This design was run with modified .lib files in place of the original ASAP7 PDK's. Gate delays, capacitances and power were changed (see the excerpt below), so these are not the results of the original ASAP7. The PDK's .lef, .gds and wire RC files are unchanged.

==> src/rtl/fact_mmio_responder_pkg.sv <==
// Shared register map, FSM state encodings and STATUS bit positions
// for the memory-mapped factorial responder.
package fact_mmio_responder_pkg;

  localparam logic [1:0] FACT_N      = 2'd0;
  localparam logic [1:0] FACT_GO     = 2'd1;
  localparam logic [1:0] FACT_STATUS = 2'd2;
  localparam logic [1:0] FACT_RESULT = 2'd3;

  localparam logic [0:0] ST_IDLE = 1'b0;
  localparam logic [0:0] ST_CALC = 1'b1;

  localparam int STAT_DONE = 0;
  localparam int STAT_ERR  = 1;
  localparam int STAT_BUSY = 2;

endpackage

==> src/rtl/fact_mmio_responder_engine.sv <==
// Iterative n! engine: one multiply per cycle, done/RESULT max(N,1) edges after start.
// A start while CALC is running is ignored; done/err are sticky until the next accepted start.
module fact_engine
  import fact_mmio_responder_pkg::*;
#(
  parameter int DATA_W = 32,
  parameter int N_W    = 4,
  parameter int MAX_N  = 12
) (
  input  logic              clk_i,
  input  logic              rst_ni,
  input  logic              start_i,
  input  logic [N_W-1:0]    n_i,
  output logic              busy_o,
  output logic              done_o,
  output logic              err_o,
  output logic [DATA_W-1:0] result_o
);

  localparam logic [N_W-1:0]    MAX_N_V = N_W'(MAX_N);
  localparam logic [N_W-1:0]    CNT_ONE = N_W'(1);
  localparam logic [DATA_W-1:0] ACC_ONE = DATA_W'(1);

  logic [0:0]        state_q, state_d;
  logic [N_W-1:0]    cnt_q, cnt_d;
  logic [DATA_W-1:0] acc_q, acc_d;
  logic [DATA_W-1:0] result_q, result_d;
  logic              done_q, done_d;
  logic              err_q, err_d;
  logic [DATA_W+N_W-1:0] prod;

  // Full-width product, truncated to DATA_W when stored back.
  assign prod = {{N_W{1'b0}}, acc_q} * {{DATA_W{1'b0}}, cnt_q};

  always_comb begin
    state_d  = state_q;
    cnt_d    = cnt_q;
    acc_d    = acc_q;
    result_d = result_q;
    done_d   = done_q;
    err_d    = err_q;
    case (state_q)
      ST_IDLE: begin
        if (start_i) begin
          done_d = 1'b0;
          err_d  = 1'b0;
          if (n_i > MAX_N_V) begin
            err_d    = 1'b1;
            done_d   = 1'b1;
            result_d = '0;
          end else begin
            cnt_d   = n_i;
            acc_d   = ACC_ONE;
            state_d = ST_CALC;
          end
        end
      end
      ST_CALC: begin
        if (cnt_q > CNT_ONE) begin
          acc_d = prod[DATA_W-1:0];
          cnt_d = cnt_q - CNT_ONE;
        end else begin
          result_d = acc_q;
          done_d   = 1'b1;
          state_d  = ST_IDLE;
        end
      end
      default: state_d = ST_IDLE;
    endcase
  end

  always_ff @(posedge clk_i or negedge rst_ni) begin
    if (!rst_ni) begin
      state_q  <= ST_IDLE;
      cnt_q    <= '0;
      acc_q    <= '0;
      result_q <= '0;
      done_q   <= 1'b0;
      err_q    <= 1'b0;
    end else begin
      state_q  <= state_d;
      cnt_q    <= cnt_d;
      acc_q    <= acc_d;
      result_q <= result_d;
      done_q   <= done_d;
      err_q    <= err_d;
    end
  end

  assign busy_o   = (state_q == ST_CALC);
  assign done_o   = done_q;
  assign err_o    = err_q;
  assign result_o = result_q;

endmodule

==> src/rtl/fact_mmio_responder.sv <==
// Factorial accelerator on the data-memory bus: loads answered combinationally, stores taken on the edge.
// No backpressure: the bus never stalls; GO while busy is dropped and software polls STATUS.
module fact_mmio_responder
  import fact_mmio_responder_pkg::*;
#(
  parameter int DATA_W = 32,
  parameter int N_W    = 4,
  parameter int MAX_N  = 12
) (
  input  logic              clk_i,
  input  logic              rst_ni,
  input  logic              sel_i,
  input  logic              we_i,
  input  logic [1:0]        a_i,
  input  logic [DATA_W-1:0] wd_i,
  output logic [DATA_W-1:0] rd_o
);

  logic [N_W-1:0]    n_q, n_d;
  logic              wr_n, start;
  logic              busy, done, err;
  logic [DATA_W-1:0] result;
  logic              unused_wd;

  assign unused_wd = ^wd_i[DATA_W-1:N_W];

  assign wr_n  = sel_i && we_i && (a_i == FACT_N);
  assign start = sel_i && we_i && (a_i == FACT_GO) && wd_i[0];
  assign n_d   = wr_n ? wd_i[N_W-1:0] : n_q;

  always_ff @(posedge clk_i or negedge rst_ni) begin
    if (!rst_ni) begin
      n_q <= '0;
    end else begin
      n_q <= n_d;
    end
  end

  fact_engine #(
    .DATA_W (DATA_W),
    .N_W    (N_W),
    .MAX_N  (MAX_N)
  ) u_engine (
    .clk_i    (clk_i),
    .rst_ni   (rst_ni),
    .start_i  (start),
    .n_i      (n_q),
    .busy_o   (busy),
    .done_o   (done),
    .err_o    (err),
    .result_o (result)
  );

  // The SoC decoder ORs responders together, so deselected reads must be zero.
  always_comb begin
    rd_o = '0;
    if (sel_i) begin
      case (a_i)
        FACT_N: rd_o = {{(DATA_W-N_W){1'b0}}, n_q};
        FACT_STATUS: begin
          rd_o[STAT_BUSY] = busy;
          rd_o[STAT_ERR]  = err;
          rd_o[STAT_DONE] = done;
        end
        FACT_RESULT: rd_o = result;
        default:     rd_o = '0;
      endcase
    end
  end

endmodule

==> config.mk <==
export PLATFORM = asap7
export DESIGN_NAME = fact_mmio_responder
export DESIGN_NICKNAME = d
export VERILOG_FILES = /design/src/rtl/fact_mmio_responder_pkg.sv /design/src/rtl/fact_mmio_responder_engine.sv /design/src/rtl/fact_mmio_responder.sv
export SDC_FILE = /design/constraint.sdc
export NUM_CORES = 1
export LEC_CHECK = 0
export BUFFER_PORTS_ARGS = -buffer_cell BUFx2_ASAP7_75t_R
export CAP_MARGIN = 20
export CORE_MARGIN = 1.2
export CORE_UTILIZATION = 35
export CORNER = WC
export DETAILED_ROUTE_END_ITERATION = 8
export PLACE_DENSITY = 0.63
export SYNTH_ARGS = -nofsm -noshare
export SYNTH_HDL_FRONTEND = slang
export SYNTH_HIERARCHICAL = 1
export SYNTH_MINIMUM_KEEP_SIZE = 0
export SYNTH_SLANG_ARGS = --single-unit
export TNS_END_PERCENT = 100
export WC_NLDM_LIB_FILES = /design/modified/asap7sc7p5t_AO_RVT_SS_nldm_211120.lib /design/modified/asap7sc7p5t_INVBUF_RVT_SS_nldm_220122.lib /design/modified/asap7sc7p5t_OA_RVT_SS_nldm_211120.lib /design/modified/asap7sc7p5t_SIMPLE_RVT_SS_nldm_211120.lib /design/modified/asap7sc7p5t_SEQ_RVT_SS_nldm_220123.lib
==> constraint.sdc <==
# times in ps, capacitances in fF
create_clock -name clk_i -period 1009 [get_ports clk_i]
set_clock_uncertainty 20 [all_clocks]
set_input_delay 201.8 -clock clk_i [delete_from_list [all_inputs] [get_ports clk_i]]
set_output_delay 201.8 -clock clk_i [all_outputs]
set_load 2 [all_outputs]
==> asap7_excerpts/config.mk <==
# From asap7/config.mk (excerpt)
# The design's config.mk overrides what is set with ?=.
export DONT_USE_CELLS          = *x1p*_ASAP7* *xp*_ASAP7*
export DONT_USE_CELLS          += SDF* ICG*
export IO_PLACER_H             ?= M4
export IO_PLACER_V             ?= M5
export PLACE_DENSITY ?= 0.60
export MIN_ROUTING_LAYER       ?= M2
export MIN_CLK_ROUTING_LAYER   ?= M4
export MAX_ROUTING_LAYER       ?= M7
==> asap7_excerpts/tech.lef <==
# From asap7/lef/asap7_tech_1x_201209.lef (excerpt)
LAYER M1
  TYPE ROUTING ;
  DIRECTION VERTICAL ;
  PITCH 0.036 ;
  WIDTH 0.018 ;
END M1
LAYER M2
  TYPE ROUTING ;
  DIRECTION HORIZONTAL ;
  WIDTH 0.018 ;
  PITCH 0.045 0.036 ;
END M2
LAYER M3
  TYPE ROUTING ;
  DIRECTION VERTICAL ;
  PITCH 0.036 ;
  WIDTH 0.018 ;
END M3
LAYER M4
  TYPE ROUTING ;
  DIRECTION HORIZONTAL ;
  PITCH 0.048 ;
  WIDTH 0.024 ;
END M4
LAYER M5
  TYPE ROUTING ;
  DIRECTION VERTICAL ;
  PITCH 0.048 ;
  WIDTH 0.024 ;
END M5
LAYER M6
  TYPE ROUTING ;
  DIRECTION HORIZONTAL ;
  PITCH 0.064 ;
  WIDTH 0.032 ;
END M6
LAYER M7
  TYPE ROUTING ;
  DIRECTION VERTICAL ;
  PITCH 0.064 ;
  WIDTH 0.032 ;
  TYPE ROUTING ;
  DIRECTION VERTICAL ;
END M7
# From asap7/lef/asap7sc7p5t_28_R_1x_220121a.lef (excerpt)
SITE asap7sc7p5t
  CLASS CORE ;
  SIZE 0.054 BY 0.270 ;
END asap7sc7p5t
==> asap7_excerpts/setRC.tcl <==
# From asap7/setRC.tcl (excerpt)
# Resistance in kohm and capacitance in fF, per um of wire. Final timing uses extracted values instead.
set_layer_rc -layer M2 -resistance 4.62311E-02 -capacitance 1.84542E-01
set_layer_rc -layer M3 -resistance 3.63251E-02 -capacitance 1.53955E-01
set_layer_rc -layer M4 -resistance 2.03083E-02 -capacitance 1.89434E-01
set_layer_rc -layer M5 -resistance 1.93005E-02 -capacitance 1.71593E-01
set_layer_rc -layer M6 -resistance 1.18619E-02 -capacitance 1.76146E-01
set_layer_rc -layer M7 -resistance 1.25311E-02 -capacitance 1.47030E-01
set_wire_rc -signal -resistance 3.23151E-02 -capacitance 1.73323E-01
set_wire_rc -clock -resistance 5.13971E-02 -capacitance 1.44549E-01
==> asap7_excerpts/modified/cells.lib <==
/* Modified .lib (not the original ASAP7 values) */
/* Excerpt of the modified library that the flow read. It holds, for a selection of cell families,
   the type with the most instances after synthesis. Some cells of the worst setup path after layout
   are included. Some of that path's arcs have their delay table, with only the index points near
   the path's slews and loads. Of an arc's conditions, only those that set its delay on the path are
   kept. Further tables are examples, with their first few index points only. All files have the
   units and conditions of the first. Everything else is left out. */
/* /design/modified/asap7sc7p5t_AO_RVT_SS_nldm_211120.lib (modified) */
library (asap7sc7p5t_AO_RVT_SS_nldm_211120) {
  delay_model : table_lookup;
  capacitive_load_unit (1,ff);
  leakage_power_unit : "1pW";
  time_unit : "1ps";
  voltage_unit : "1V";
  input_threshold_pct_fall : 50;
  input_threshold_pct_rise : 50;
  nom_voltage : 0.63;
  output_threshold_pct_fall : 50;
  output_threshold_pct_rise : 50;
  slew_lower_threshold_pct_fall : 10;
  slew_lower_threshold_pct_rise : 10;
  slew_upper_threshold_pct_fall : 90;
  slew_upper_threshold_pct_rise : 90;
  lu_table_template (delay_template_7x7_x1) {
    variable_1 : input_net_transition;
    variable_2 : total_output_net_capacitance;
  }
  cell (AO21x1_ASAP7_75t_R) {
    area : 0.08748;
    leakage_power () {
      value : 2233.8;
    }
    pin (Y) {
      direction : output;
      function : "(A1 * A2) + (B)";
      timing () {
        related_pin : "A1";
        timing_sense : positive_unate;
        timing_type : combinational;
        cell_rise (delay_template_7x7_x1) {
          index_1 ("5, 10, 20");
          index_2 ("0.72, 1.44, 2.88");
          values ( \
            "16.6807, 20.2302, 26.7698", \
            "17.5343, 21.0859, 27.6246", \
            "19.1852, 22.7137, 29.2546" \
          );
        }
      }
    }
    pin (A1) {
      direction : input;
      capacitance : 0.576247;
    }
    pin (A2) {
      direction : input;
      capacitance : 0.591642;
    }
    pin (B) {
      direction : input;
      capacitance : 0.592638;
    }
  }
}
/* /design/modified/asap7sc7p5t_INVBUF_RVT_SS_nldm_220122.lib (modified) */
library (asap7sc7p5t_INVBUF_RVT_SS_nldm_211120) {
  lu_table_template (delay_template_7x7_x1) {
    variable_1 : input_net_transition;
    variable_2 : total_output_net_capacitance;
  }
  cell (BUFx2_ASAP7_75t_R) {
    area : 0.0729;
    leakage_power () {
      value : 1885.9;
    }
    pin (Y) {
      direction : output;
      function : "A";
      timing () {
        related_pin : "A";
        timing_sense : positive_unate;
        timing_type : combinational;
        cell_rise (delay_template_7x7_x1) {
          index_1 ("5, 10, 20");
          index_2 ("1.44, 2.88");
          values ( \
            "16.8409, 20.4963", \
            "18.1499, 21.8217", \
            "20.6289, 24.2676" \
          );
        }
      }
    }
    pin (A) {
      direction : input;
      capacitance : 0.54702;
    }
  }
  cell (INVx1_ASAP7_75t_R) {
    area : 0.04374;
    leakage_power () {
      value : 1308.24;
    }
    pin (Y) {
      direction : output;
      function : "!A";
      timing () {
        related_pin : "A";
        timing_sense : negative_unate;
        timing_type : combinational;
        cell_rise (delay_template_7x7_x1) {
          index_1 ("20, 40");
          index_2 ("0.72, 1.44, 2.88");
          values ( \
            "15.0579, 19.8285, 29.0224", \
            "19.966, 26.5579, 36.5367" \
          );
        }
      }
    }
    pin (A) {
      direction : input;
      capacitance : 0.549828;
    }
  }
}
/* /design/modified/asap7sc7p5t_OA_RVT_SS_nldm_211120.lib (modified) */
library (asap7sc7p5t_OA_RVT_SS_nldm_211120) {
  lu_table_template (delay_template_7x7_x1) {
    variable_1 : input_net_transition;
    variable_2 : total_output_net_capacitance;
  }
  cell (OA21x2_ASAP7_75t_R) {
    area : 0.10206;
    pin (Y) {
      direction : output;
      function : "(A1 * B) + (A2 * B)";
      timing () {
        related_pin : "A2";
        timing_sense : positive_unate;
        timing_type : combinational;
        cell_fall (delay_template_7x7_x1) {
          index_1 ("10, 20");
          index_2 ("2.88, 5.76");
          values ( \
            "23.9712, 28.837", \
            "25.506, 30.3684" \
          );
        }
      }
    }
    pin (A1) {
      direction : input;
      capacitance : 0.651516;
    }
    pin (A2) {
      direction : input;
      capacitance : 0.689513;
    }
    pin (B) {
      direction : input;
      capacitance : 0.675142;
    }
  }
  cell (OAI21x1_ASAP7_75t_R) {
    area : 0.11664;
    leakage_power () {
      value : 1871.03;
    }
    pin (Y) {
      direction : output;
      function : "(!A1 * !A2) + (!B)";
    }
    pin (A1) {
      direction : input;
      capacitance : 1.30586;
    }
    pin (A2) {
      direction : input;
      capacitance : 1.11045;
    }
    pin (B) {
      direction : input;
      capacitance : 1.4828;
    }
  }
}
/* /design/modified/asap7sc7p5t_SIMPLE_RVT_SS_nldm_211120.lib (modified) */
library (asap7sc7p5t_SIMPLE_RVT_SS_nldm_211120) {
  lu_table_template (delay_template_7x7_x1) {
    variable_1 : input_net_transition;
    variable_2 : total_output_net_capacitance;
  }
  power_lut_template (power_template_7x7_x1) {
    variable_1 : input_transition_time;
    variable_2 : total_output_net_capacitance;
  }
  cell (AND2x2_ASAP7_75t_R) {
    area : 0.08748;
    leakage_power () {
      value : 3749.04;
    }
    pin (Y) {
      direction : output;
      function : "(A * B)";
    }
    pin (A) {
      direction : input;
      capacitance : 0.54147;
    }
    pin (B) {
      direction : input;
      capacitance : 0.593369;
    }
  }
  cell (AND4x1_ASAP7_75t_R) {
    area : 0.10206;
    pin (Y) {
      direction : output;
      function : "(A * B * C * D)";
      timing () {
        related_pin : "C";
        timing_sense : positive_unate;
        timing_type : combinational;
        cell_fall (delay_template_7x7_x1) {
          index_1 ("10, 20");
          index_2 ("0.72, 1.44, 2.88");
          values ( \
            "19.7146, 23.0093, 28.9803", \
            "22.6651, 25.9714, 31.9551" \
          );
        }
      }
    }
    pin (A) {
      direction : input;
      capacitance : 0.669204;
    }
    pin (B) {
      direction : input;
      capacitance : 0.618239;
    }
    pin (C) {
      direction : input;
      capacitance : 0.613844;
    }
    pin (D) {
      direction : input;
      capacitance : 0.637042;
    }
  }
  cell (FAx1_ASAP7_75t_R) {
    area : 0.20412;
    leakage_power () {
      value : 4426.07;
    }
    pin (CON) {
      direction : output;
      function : "(!A * !B) + (!A * !CI) + (!B * !CI)";
      internal_power () {
        related_pin : "CI";
        when : "(!A * B)";
        rise_power (power_template_7x7_x1) {
          index_1 ("5, 10");
          index_2 ("0.72, 1.44");
          values ( \
            "0.0803752, 0.0806614", \
            "0.0798852, 0.0803796" \
          );
        }
      }
    }
    pin (SN) {
      direction : output;
      function : "(A * B * !CI) + (A * !B * CI) + (!A * B * CI) + (!A * !B * !CI)";
      timing () {
        related_pin : "A";
        timing_sense : positive_unate;
        timing_type : combinational;
        when : "(B * !CI)";
        cell_fall (delay_template_7x7_x1) {
          index_1 ("40, 80, 160");
          index_2 ("0.72, 1.44");
          values ( \
            "50.447, 67.0841", \
            "57.2385, 74.3368", \
            "67.6549, 86.5388" \
          );
        }
      }
    }
    pin (A) {
      direction : input;
      capacitance : 1.86638;
    }
    pin (B) {
      direction : input;
      capacitance : 2.04214;
    }
    pin (CI) {
      direction : input;
      capacitance : 1.54967;
    }
  }
  cell (NAND2x1_ASAP7_75t_R) {
    area : 0.08748;
    leakage_power () {
      value : 1631.84;
    }
    pin (Y) {
      direction : output;
      function : "(!A) + (!B)";
      timing () {
        related_pin : "A";
        timing_sense : negative_unate;
        timing_type : combinational;
        cell_rise (delay_template_7x7_x1) {
          index_1 ("5, 10, 20");
          index_2 ("0.72, 1.44, 2.88");
          values ( \
            "11.1712, 14.7134, 21.6486", \
            "12.3983, 15.9709, 22.9349", \
            "15.0384, 18.5894, 25.5536" \
          );
        }
      }
    }
    pin (A) {
      direction : input;
      capacitance : 0.841658;
    }
    pin (B) {
      direction : input;
      capacitance : 0.841244;
    }
  }
  cell (NOR2x1_ASAP7_75t_R) {
    area : 0.08748;
    leakage_power () {
      value : 2245.2;
    }
    pin (Y) {
      direction : output;
      function : "(!A * !B)";
      timing () {
        related_pin : "A";
        timing_sense : negative_unate;
        timing_type : combinational;
        cell_fall (delay_template_7x7_x1) {
          index_1 ("80, 160, 320");
          index_2 ("0.72, 1.44, 2.88");
          values ( \
            "30.9532, 36.9367, 46.7365", \
            "43.0525, 51.3083, 65.0922", \
            "60.7694, 71.9341, 90.6681" \
          );
        }
      }
      internal_power () {
        related_pin : "B";
        rise_power (power_template_7x7_x1) {
          index_1 ("5, 10");
          index_2 ("0.72, 1.44, 2.88");
          values ( \
            "0.0895315, 0.0908345, 0.09155", \
            "0.087131, 0.088694, 0.0900015" \
          );
        }
      }
    }
    pin (A) {
      direction : input;
      capacitance : 1.27868;
    }
    pin (B) {
      direction : input;
      capacitance : 1.29969;
    }
  }
  cell (OR2x2_ASAP7_75t_R) {
    area : 0.08748;
    leakage_power () {
      value : 3318.5;
    }
    pin (Y) {
      direction : output;
      function : "(A) + (B)";
    }
    pin (A) {
      direction : input;
      capacitance : 0.477764;
    }
    pin (B) {
      direction : input;
      capacitance : 0.491689;
    }
  }
  cell (OR3x1_ASAP7_75t_R) {
    area : 0.08748;
    pin (Y) {
      direction : output;
      function : "(A) + (B) + (C)";
      timing () {
        related_pin : "C";
        timing_sense : positive_unate;
        timing_type : combinational;
        cell_fall (delay_template_7x7_x1) {
          index_1 ("40, 80");
          index_2 ("1.44, 2.88, 5.76");
          values ( \
            "57.1402, 66.4077, 82.3922", \
            "63.4395, 72.9324, 89.0712" \
          );
        }
      }
    }
    pin (A) {
      direction : input;
      capacitance : 0.554671;
    }
    pin (B) {
      direction : input;
      capacitance : 0.516012;
    }
    pin (C) {
      direction : input;
      capacitance : 0.516538;
    }
  }
  cell (TIEHIx1_ASAP7_75t_R) {
    area : 0.04374;
    leakage_power () {
      value : 1.54607;
    }
    pin (H) {
      direction : output;
      function : "1";
    }
  }
  cell (XNOR2x1_ASAP7_75t_R) {
    area : 0.17496;
    pin (Y) {
      direction : output;
      function : "(A * B) + (!A * !B)";
      timing () {
        related_pin : "B";
        timing_sense : positive_unate;
        timing_type : combinational;
        when : "A";
        cell_fall (delay_template_7x7_x1) {
          index_1 ("80, 160");
          index_2 ("0.72, 1.44, 2.88");
          values ( \
            "33.4829, 36.1949, 41.1711", \
            "42.5587, 45.4964, 50.571" \
          );
        }
      }
    }
    pin (A) {
      direction : input;
      capacitance : 1.56027;
    }
    pin (B) {
      direction : input;
      capacitance : 1.57015;
    }
  }
  cell (XNOR2x2_ASAP7_75t_R) {
    area : 0.16038;
    leakage_power () {
      value : 3017.56;
    }
    pin (Y) {
      direction : output;
      function : "(A * B) + (!A * !B)";
    }
    pin (A) {
      direction : input;
      capacitance : 1.01045;
    }
    pin (B) {
      direction : input;
      capacitance : 0.961846;
    }
  }
}
/* /design/modified/asap7sc7p5t_SEQ_RVT_SS_nldm_220123.lib (modified) */
library (asap7sc7p5t_SEQ_RVT_SS_nldm_220123) {
  lu_table_template (delay_template_7x7) {
    variable_1 : input_net_transition;
    variable_2 : total_output_net_capacitance;
  }
  power_lut_template (passive_power_template_7x1) {
    variable_1 : input_transition_time;
  }
  cell (DFFASRHQNx1_ASAP7_75t_R) {
    area : 0.37908;
    leakage_power () {
      value : 4404.83;
    }
    pin (QN) {
      direction : output;
      function : "IQN";
      timing () {
        related_pin : "CLK";
        timing_sense : non_unate;
        timing_type : rising_edge;
        cell_rise (delay_template_7x7) {
          index_1 ("20, 40");
          index_2 ("5.76, 11.52, 23.04, 46.08");
          values ( \
            "77.4498, 101.501, 147.536, 239.205", \
            "81.7445, 105.834, 151.922, 243.317" \
          );
        }
      }
    }
    pin (CLK) {
      direction : input;
      capacitance : 0.460021;
      internal_power () {
        when : "(!D * !RESETN * !SETN * !QN)";
        rise_power (passive_power_template_7x1) {
          index_1 ("5, 10");
          values ( \
            "0.108257, 0.107455" \
          );
        }
      }
    }
    pin (D) {
      direction : input;
      capacitance : 0.55948;
    }
    pin (RESETN) {
      direction : input;
      capacitance : 0.746267;
    }
    pin (SETN) {
      direction : input;
      capacitance : 1.08799;
    }
    ff (IQN,IQNN) {
      clear : "!SETN";
      clocked_on : "CLK";
      next_state : "!D";
      preset : "!RESETN";
    }
  }
}
Results with the modified .lib:
Word-level counts from Yosys, hierarchy flattened --
Index checks and enable logic that the tools add are counted.
Storage, ports and cells: logic and storage cells 52, input bits 38, flip-flop bits (word level) 75, output and inout bits 32
Operators by class: bitwise gates (word level) 1, muxes and demuxes 23, add/sub/neg operators 1, $lt $le $gt $ge 2, eq/ne operators 8, multipliers 1, reduce and logical (&&, ||, !) cells 9
Operator list (number):
- $mux W32 | 7
- $pmux W32 S2 | 2
- $pmux W29 S2 | 1
- $mul A32 B4 Y32 | 1
- $mux W4 | 3
- $pmux W3 S3 | 1
- $ne A2 B2 Y1 const B | 4
- $pmux W4 S2 | 1
- $mux W1 | 6
- $reduce_and A3 Y1 | 2
- $eq A2 B2 Y1 const B | 2
- $gt A4 B1 Y1 const B | 1
- $gt A4 B4 Y1 const B | 1
- $logic_and A1 B1 Y1 | 4
- $pmux W1 S2 | 2
- $reduce_and A2 Y1 | 2
- $sub A4 B1 Y4 const B | 1
- $eq A2 B1 Y1 const B | 1
- $logic_not A2 Y1 | 1
- $ne A2 B1 Y1 const B | 1
- $not A1 Y1 | 1

Logic depth before layout (Yosys ltp) --
depth after elaboration 5, gate-level depth with buffers 15

Hierarchy --
The synthesis kept the hierarchy.
By module, submodules not included:
- fact_engine | area an instance 104.014 um^2, cells an instance 798, instances 1
- fact_mmio_responder | area an instance 9.185 um^2, cells an instance 72, instances 1

Worst setup path after synthesis --
No wires, ideal clock.
path kind register to register, start register u_engine.cnt_q[1], end register u_engine.acc_q[28], period minus slack after synthesis 754.5 ps, arrival 726.4 ps, path slack 254.5 ps, stages on the path, launching flop included 16, library setup time 8.1 ps, path through DFFASRHQNx1 > BUFx2 > BUFx2 > BUFx2 > NOR2x1 > FAx1 > INVx1 > FAx1 > XNOR2x1 > OR4x1 > OR3x1 > OA221x2 > OA21x2 > OA21x2 > AND4x1 > OR3x1
On the way: word-level cells in the longest chain between the ends 3, elaborated cells on any way between the ends 6, classes of those cells mul (1); order compare (1); eq/ne (1); mux (2); reduce/logical (1)
Ends and longest elaborated chain:
- start, declared | RTL line fact_mmio_responder_engine.sv:25 | logic [N_W-1:0] cnt_q, cnt_d;
- start signal, assigned | RTL line fact_mmio_responder_engine.sv:82 | cnt_q <= cnt_d;
- $mul A32 B4 Y32 / $gt A4 B1 Y1 (equally long branches) | RTL line fact_mmio_responder_engine.sv:33, fact_mmio_responder_engine.sv:59
- $mux W32 / $ne A2 B2 Y1 (equally long branches)
- $pmux W32 S2 / $reduce_and A3 Y1 (equally long branches)
- end signal, assigned | RTL line fact_mmio_responder_engine.sv:76 | acc_q <= '0;
- end signal, assigned | RTL line fact_mmio_responder_engine.sv:83 | acc_q <= acc_d;
- end, declared | RTL line fact_mmio_responder_engine.sv:26 | logic [DATA_W-1:0] acc_q, acc_d;
Parallel ways exist; a longest one is shown, timed or not. The select of a mux whose other input is x is not followed. A chain may end at the register's enable or synchronous reset.

Worst setup path after layout --
start register u_engine.cnt_q[2], end register u_engine.acc_q[28]
Same word-level chain as after synthesis.

The excerpt's cells in the synthesized netlist --
Cells by type:
- NOR2x1 | number 112, area of all instances 9.798 um^2
- INVx1 | number 98, area of all instances 4.287 um^2
- DFFASRHQNx1 | number 75, area of all instances 28.431 um^2
- BUFx2 | number 62, area of all instances 4.520 um^2
- FAx1 | number 55, area of all instances 11.227 um^2
- OR2x2 | number 46, area of all instances 4.024 um^2
- XNOR2x2 | number 44, area of all instances 7.057 um^2
- OR3x1 | number 43, area of all instances 3.762 um^2
- OAI21x1 | number 38, area of all instances 4.432 um^2
- AO21x1 | number 32, area of all instances 2.799 um^2
- OA21x2 | number 29, area of all instances 2.960 um^2
- AND2x2 | number 29, area of all instances 2.537 um^2
- NAND2x1 | number 16, area of all instances 1.400 um^2
- AND4x1 | number 6, area of all instances 0.612 um^2
- XNOR2x1 | number 5, area of all instances 0.875 um^2
- TIEHIx1 | number 2, area of all instances 0.087 um^2
- other types (26) | number 178, area of all instances 24.392 um^2
- total | number 870, area of all instances 113.199 um^2

Worst setup path after layout, arc by arc --
With extracted wires. A load is pins plus wire; the timer also models wire resistance, so a delay can differ from the table's value at that load.
Launch: path kind register to register, launch clock arrival 62.5 ps
Arcs:
- DFFASRHQNx1 | arc CLK to QN, edges rise to rise, input wire delay 0.0 ps, input slew 25.8 ps, fanout 15, load 20.61 fF, cell delay 136.3 ps, output arrival 198.8 ps
- NOR2x1 | arc A to Y, edges rise to fall, input wire delay 7.1 ps, input slew 201.5 ps, fanout 1, load 1.93 fF, cell delay 61.8 ps, output arrival 267.6 ps
- FAx1 | arc A to SN, edges fall to fall, input wire delay 0.1 ps, input slew 63.1 ps, fanout 1, load 0.65 fF, cell delay 52.6 ps, output arrival 320.4 ps
- INVx1 | arc A to Y, edges fall to rise, input wire delay 0.0 ps, input slew 30.9 ps, fanout 1, load 2.10 fF, cell delay 27.8 ps, output arrival 348.3 ps
- FAx1 | arc B to SN, edges rise to fall, input wire delay 0.1 ps, input slew 37.4 ps, fanout 6, load 5.81 fF, cell delay 163.2 ps, output arrival 511.6 ps
- XNOR2x1 | arc B to Y, edges fall to fall, input wire delay 0.6 ps, input slew 135.3 ps, fanout 3, load 2.64 fF, cell delay 46.8 ps, output arrival 558.9 ps
- OR4x1 | arc A to Y, edges fall to fall, input wire delay 0.2 ps, input slew 45.0 ps, fanout 3, load 3.42 fF, cell delay 80.2 ps, output arrival 639.3 ps
- OR3x1 | arc C to Y, edges fall to fall, input wire delay 0.3 ps, input slew 52.4 ps, fanout 2, load 2.29 fF, cell delay 64.5 ps, output arrival 704.1 ps
- OA221x2 | arc B1 to Y, edges fall to fall, input wire delay 0.1 ps, input slew 36.5 ps, fanout 2, load 1.99 fF, cell delay 32.1 ps, output arrival 736.4 ps
- OA21x2 | arc A2 to Y, edges fall to fall, input wire delay 0.2 ps, input slew 13.8 ps, fanout 3, load 3.12 fF, cell delay 24.8 ps, output arrival 761.4 ps
- OA21x2 | arc A1 to Y, edges fall to fall, input wire delay 0.4 ps, input slew 15.0 ps, fanout 2, load 2.16 fF, cell delay 23.0 ps, output arrival 784.9 ps
- AND4x1 | arc C to Y, edges fall to fall, input wire delay 0.4 ps, input slew 12.3 ps, fanout 1, load 0.62 fF, cell delay 19.9 ps, output arrival 805.1 ps
- OR3x1 | arc B to Y, edges fall to fall, input wire delay 0.0 ps, input slew 11.9 ps, fanout 1, load 0.64 fF, cell delay 44.6 ps, output arrival 849.7 ps
At the end point: arrival 849.8 ps, data required time 1045.3 ps, path slack 195.5 ps

Results with the modified .lib:
==> summary.txt <==
Worst setup path
  • Reg-to-reg endpoint: u_engine/acc_q[28]
  • Top delay family on crit path: simple AND/OR/NAND/NOR gates
  • Max FO, Critical Path: 15
  • RR Startpoint: u_engine/cnt_q[2]
  • CP Launch Type: register
  • Crit-path max cell delay: 163 ps
  • Worst R2R Path Depth: 12
  • Critical Path Source: u_engine/cnt_q[2]
  • CP required: 1045 ps
  • CP endpoint: u_engine/acc_q[28]
  • Slowest-stage cell, CP: FAx1
  • Crit path cell chain: NOR2x1 > FAx1 > INVx1 > FAx1 > XNOR2x1 > OR4x1 > OR3x1 > OA221x2 > OA21x2 > OA21x2 > AND4x1 > OR3x1
  • CP arrival: 850 ps
  • CP Class: register to register
  • Worst path depth: 12
  • R2R Setup Slk: 195 ps
  • CP Buf/Inv Count: 1
  • Critical path capture point type: register

Pwr
  • PwrDens: 3540 mW/mm^2
  • Internal cell power: 0.153 mW
  • Leakage: 1840 nW
  • Clock share of power: 0.099
  • Sw frac: 0.637
  • Comb power frac: 0.679
  • Switching power total: 0.272 mW
  • Sequential Power Share: 0.222
  • Worst-case vdd ir drop: 1.36 mV

STA
  • Slew Limit Fails: 0
  • Sum Neg Setup Slack: 0 ps
  • Worst Hold Slack: 28.6 ps
  • Relative slew slack: 0.354
  • Final period util: 0.806
  • FMAX: 1230 MHz
  • Setup-failing EPs final: 0
  • Unrepaired setup endpoints after global routing: no
  • Slew of the pin with the lowest slew margin: 207 ps
  • Fin crit period: 814 ps
  • Final Hold Viols: 0

Placement
  • Gpl congestion: 0.549
  • Port Buffer Count: 41
  • Number of cells after detailed placement: 1,064
  • Hpwl dp: 1.68 mm

Clock tree
  • Hold buffers post-CTS: 0
  • Sink Count: 75
  • CTS buffer count: 9
  • Clock slew at reported path FFs: 26 ps
  • Longest Clk Path Bufs: 2
  • CTS tree: built
  • Cts repair resizes: 0
  • Clk Latency, worst-skew pair: 63 ps
  • H-tree Lvls: 3
  • Post-CTS setup buffer count: 0
  • CTS Root Cell: BUFx4

Detailed routing
  • Final ANT Viol Nets: 0
  • Total Wirelength: 2.08 mm
  • DRT Pass-1 Iters: 4
  • Number of vias per cell: 6.81
  • WL/cell: 1.93 um
  • DRC Markers: 0
  • Total number of vias: 7,343
  • Initial drt markers: 144

Floorplanning
  • Die area: 416 um^2
  • Initial Util: 0.354
  • Core ar.: 319 um^2
  • Die Y: 20.4 um
  • Row count: 66
  • Total I/O pin count: 70
  • Die width: 20.4 um

Outcome
  • Status: completed

Yosys
  • Synth unique cells: 42
  • Avg Cell Area, Syn: 0.130 um^2
  • FFs w/ async S/R, synth: 1.00
  • Post-synthesis cell area: 113 um^2
  • Synthesis Warnings: 33
  • Seq/Total Area, Yosys: 0.251
  • Synth Flop Type: DFFASRHQNx1
  • #FFs+latches synth: 75
  • Mapped Cells: 870

Final layout
  • Ant. Diodes: 0
  • Non-Filler Instances: 1,079
  • Share of layout cells above drive strength 1: 0.332
  • # nets final: 1,036
  • Syn-to-layout area delta: 6.49%

Global routing
  • First-pass GRT wire length: 3.45 mm
  • Vias in the first global route: 6,909
  • Total congestion overflow: 0
  • Largest net degree at the start of global routing: 40
  • Tot GR Track Use: 0.0628

Flow run
  • # Max-Cap Violations: 0

Hold path
  • Hold Path Class: register to register
==> stage by stage <==
stage           util  cell area (um^2)  power [mW]  worst slack [ps]
2_1_floorplan      -               116       0.356               254
3_3_place_gp   0.371               119       0.382               204
3_5_place_dp   0.372               119       0.385               202
4_1_cts        0.377               121       0.428               195
5_1_grt        0.377               121       0.449               167
6_report       0.377               121       0.427               195
==> power groups by stage <==
stage	registers, mW	logic, mW	clock network, mW
floorplan	0.0584	0.298	0
global placement	0.0946	0.288	0
detailed placement	0.0949	0.290	0
CTS	0.0944	0.291	0.0425
global route	0.0970	0.307	0.0449
finish	0.0946	0.290	0.0421
==> how the worst min path moves through the flow <==
stage | startpoint | endpoint | depth (start not counted)
floorplan | u_engine/result_o[10] | u_engine/result_o[10] | 1
global placement | u_engine/result_o[13] | u_engine/result_o[13] | 1
detailed placement | u_engine/result_o[29] | u_engine/result_o[29] | 1
CTS | u_engine/result_o[29] | u_engine/result_o[29] | 1
global route | u_engine/result_o[27] | u_engine/result_o[27] | 1
finish | u_engine/result_o[30] | u_engine/result_o[30] | 1
==> state kept, by name (all words and copies together), names as in the netlist <==
signal	cells
u_engine/acc_q	32
u_engine/busy_o	1
u_engine/cnt_q	4
u_engine/err_o	1
u_engine/done_o	1
n_q	4
u_engine/result_o	32
==> cell usage after synthesis (2+ instances only) <==
| library cell | count | share of area |
|---|---|---|
| XNOR2x2 | 44 | 0.062 |
| NAND2x1 | 16 | 0.012 |
| NOR2x1 | 112 | 0.087 |
| MAJx2 | 27 | 0.031 |
| XNOR2x1 | 5 | 0.0077 |
| INVx1 | 98 | 0.038 |
| AND2x4 | 20 | 0.026 |
| FAx1 | 55 | 0.099 |
| NAND3x1 | 3 | 0.0043 |
| OR5x1 | 2 | 0.0021 |
| OR2x2 | 46 | 0.036 |
| AO221x1 | 2 | 0.0026 |
| AO22x1 | 4 | 0.0046 |
| OA22x2 | 7 | 0.0090 |
| AOI21x1 | 8 | 0.0082 |
| OA211x2 | 10 | 0.010 |
| OAI22x1 | 30 | 0.039 |
| AND2x2 | 29 | 0.022 |
| OR4x1 | 6 | 0.0054 |
| AO21x1 | 32 | 0.025 |
| AND4x1 | 6 | 0.0054 |
| AND3x1 | 18 | 0.014 |
| AO32x1 | 2 | 0.0021 |
| DFFASRHQNx1 | 75 | 0.25 |
| OA21x2 | 29 | 0.026 |
| BUFx12f | 2 | 0.0046 |
| OAI21x1 | 38 | 0.039 |
| BUFx3 | 2 | 0.0015 |
| OR3x1 | 43 | 0.033 |
| TIEHIx1 | 2 | 0.00077 |
| BUFx2 | 62 | 0.040 |
| XOR2x2 | 24 | 0.034 |
| BUFx6f | 2 | 0.0026 |
==> placed cells by master, fill, tap and decap left out, drive strengths merged, types with 3 or more instances in the layout <==
cell,instances
NOR2,113
NAND2,16
AO22,4
XOR2,24
AND4,6
MAJ,27
OA21,29
INV,102
OR2,46
OR4,6
OAI21,38
BUF,70
OAI22,30
AOI21,8
TIEHI,75
NAND3,3
OA211,10
AO21,32
OR3,43
XNOR2,49
DFFASRHQN,75
AND3,18
FA,55
AND2,49
OA22,7
==> routing by layer <==
| metal | wire length (um) | global-route usage | part of all wire | up-vias |
|---|---|---|---|---|
| M1 | - | - | - | 2756 |
| M2 | 887 | 0.155 | 0.43 | 4263 |
| M3 | 1050 | 0.128 | 0.50 | 298 |
| M4 | 122 | 0.00856 | 0.059 | 26 |
| M5 | 27 | 0.0122 | 0.013 | 0 |
| M6 | 0 | 0 | 0 | 0 |
| M7 | 0 | 0 | 0 | - |
==> cell type report <==
| type | count | area (um^2) |
|---|---|---|
| tie cells | 75 | 3.28 |
| inverters | 99 | 4.34 |
| well taps | 132 | 3.85 |
| clock buffers | 12 | 1.47 |
| fillers | 1572 | 199 |
| repair buffers | 58 | 4.39 |
| clock inverters | 3 | 0.277 |
| multi-input cells | 625 | 74.5 |
| flip-flops and latches | 75 | 28.4 |
==> logic make-up after synthesis <==
logic type	after synthesis	synth area share
compound gates	167	0.174
xor+xnor	73	0.104
fa+ha+maj	82	0.130
buf+inv	168	0.0899
flops	75	0.251
other cells	2	0.000773
simple gates	303	0.249
Power figures use the tool's default switching activity.
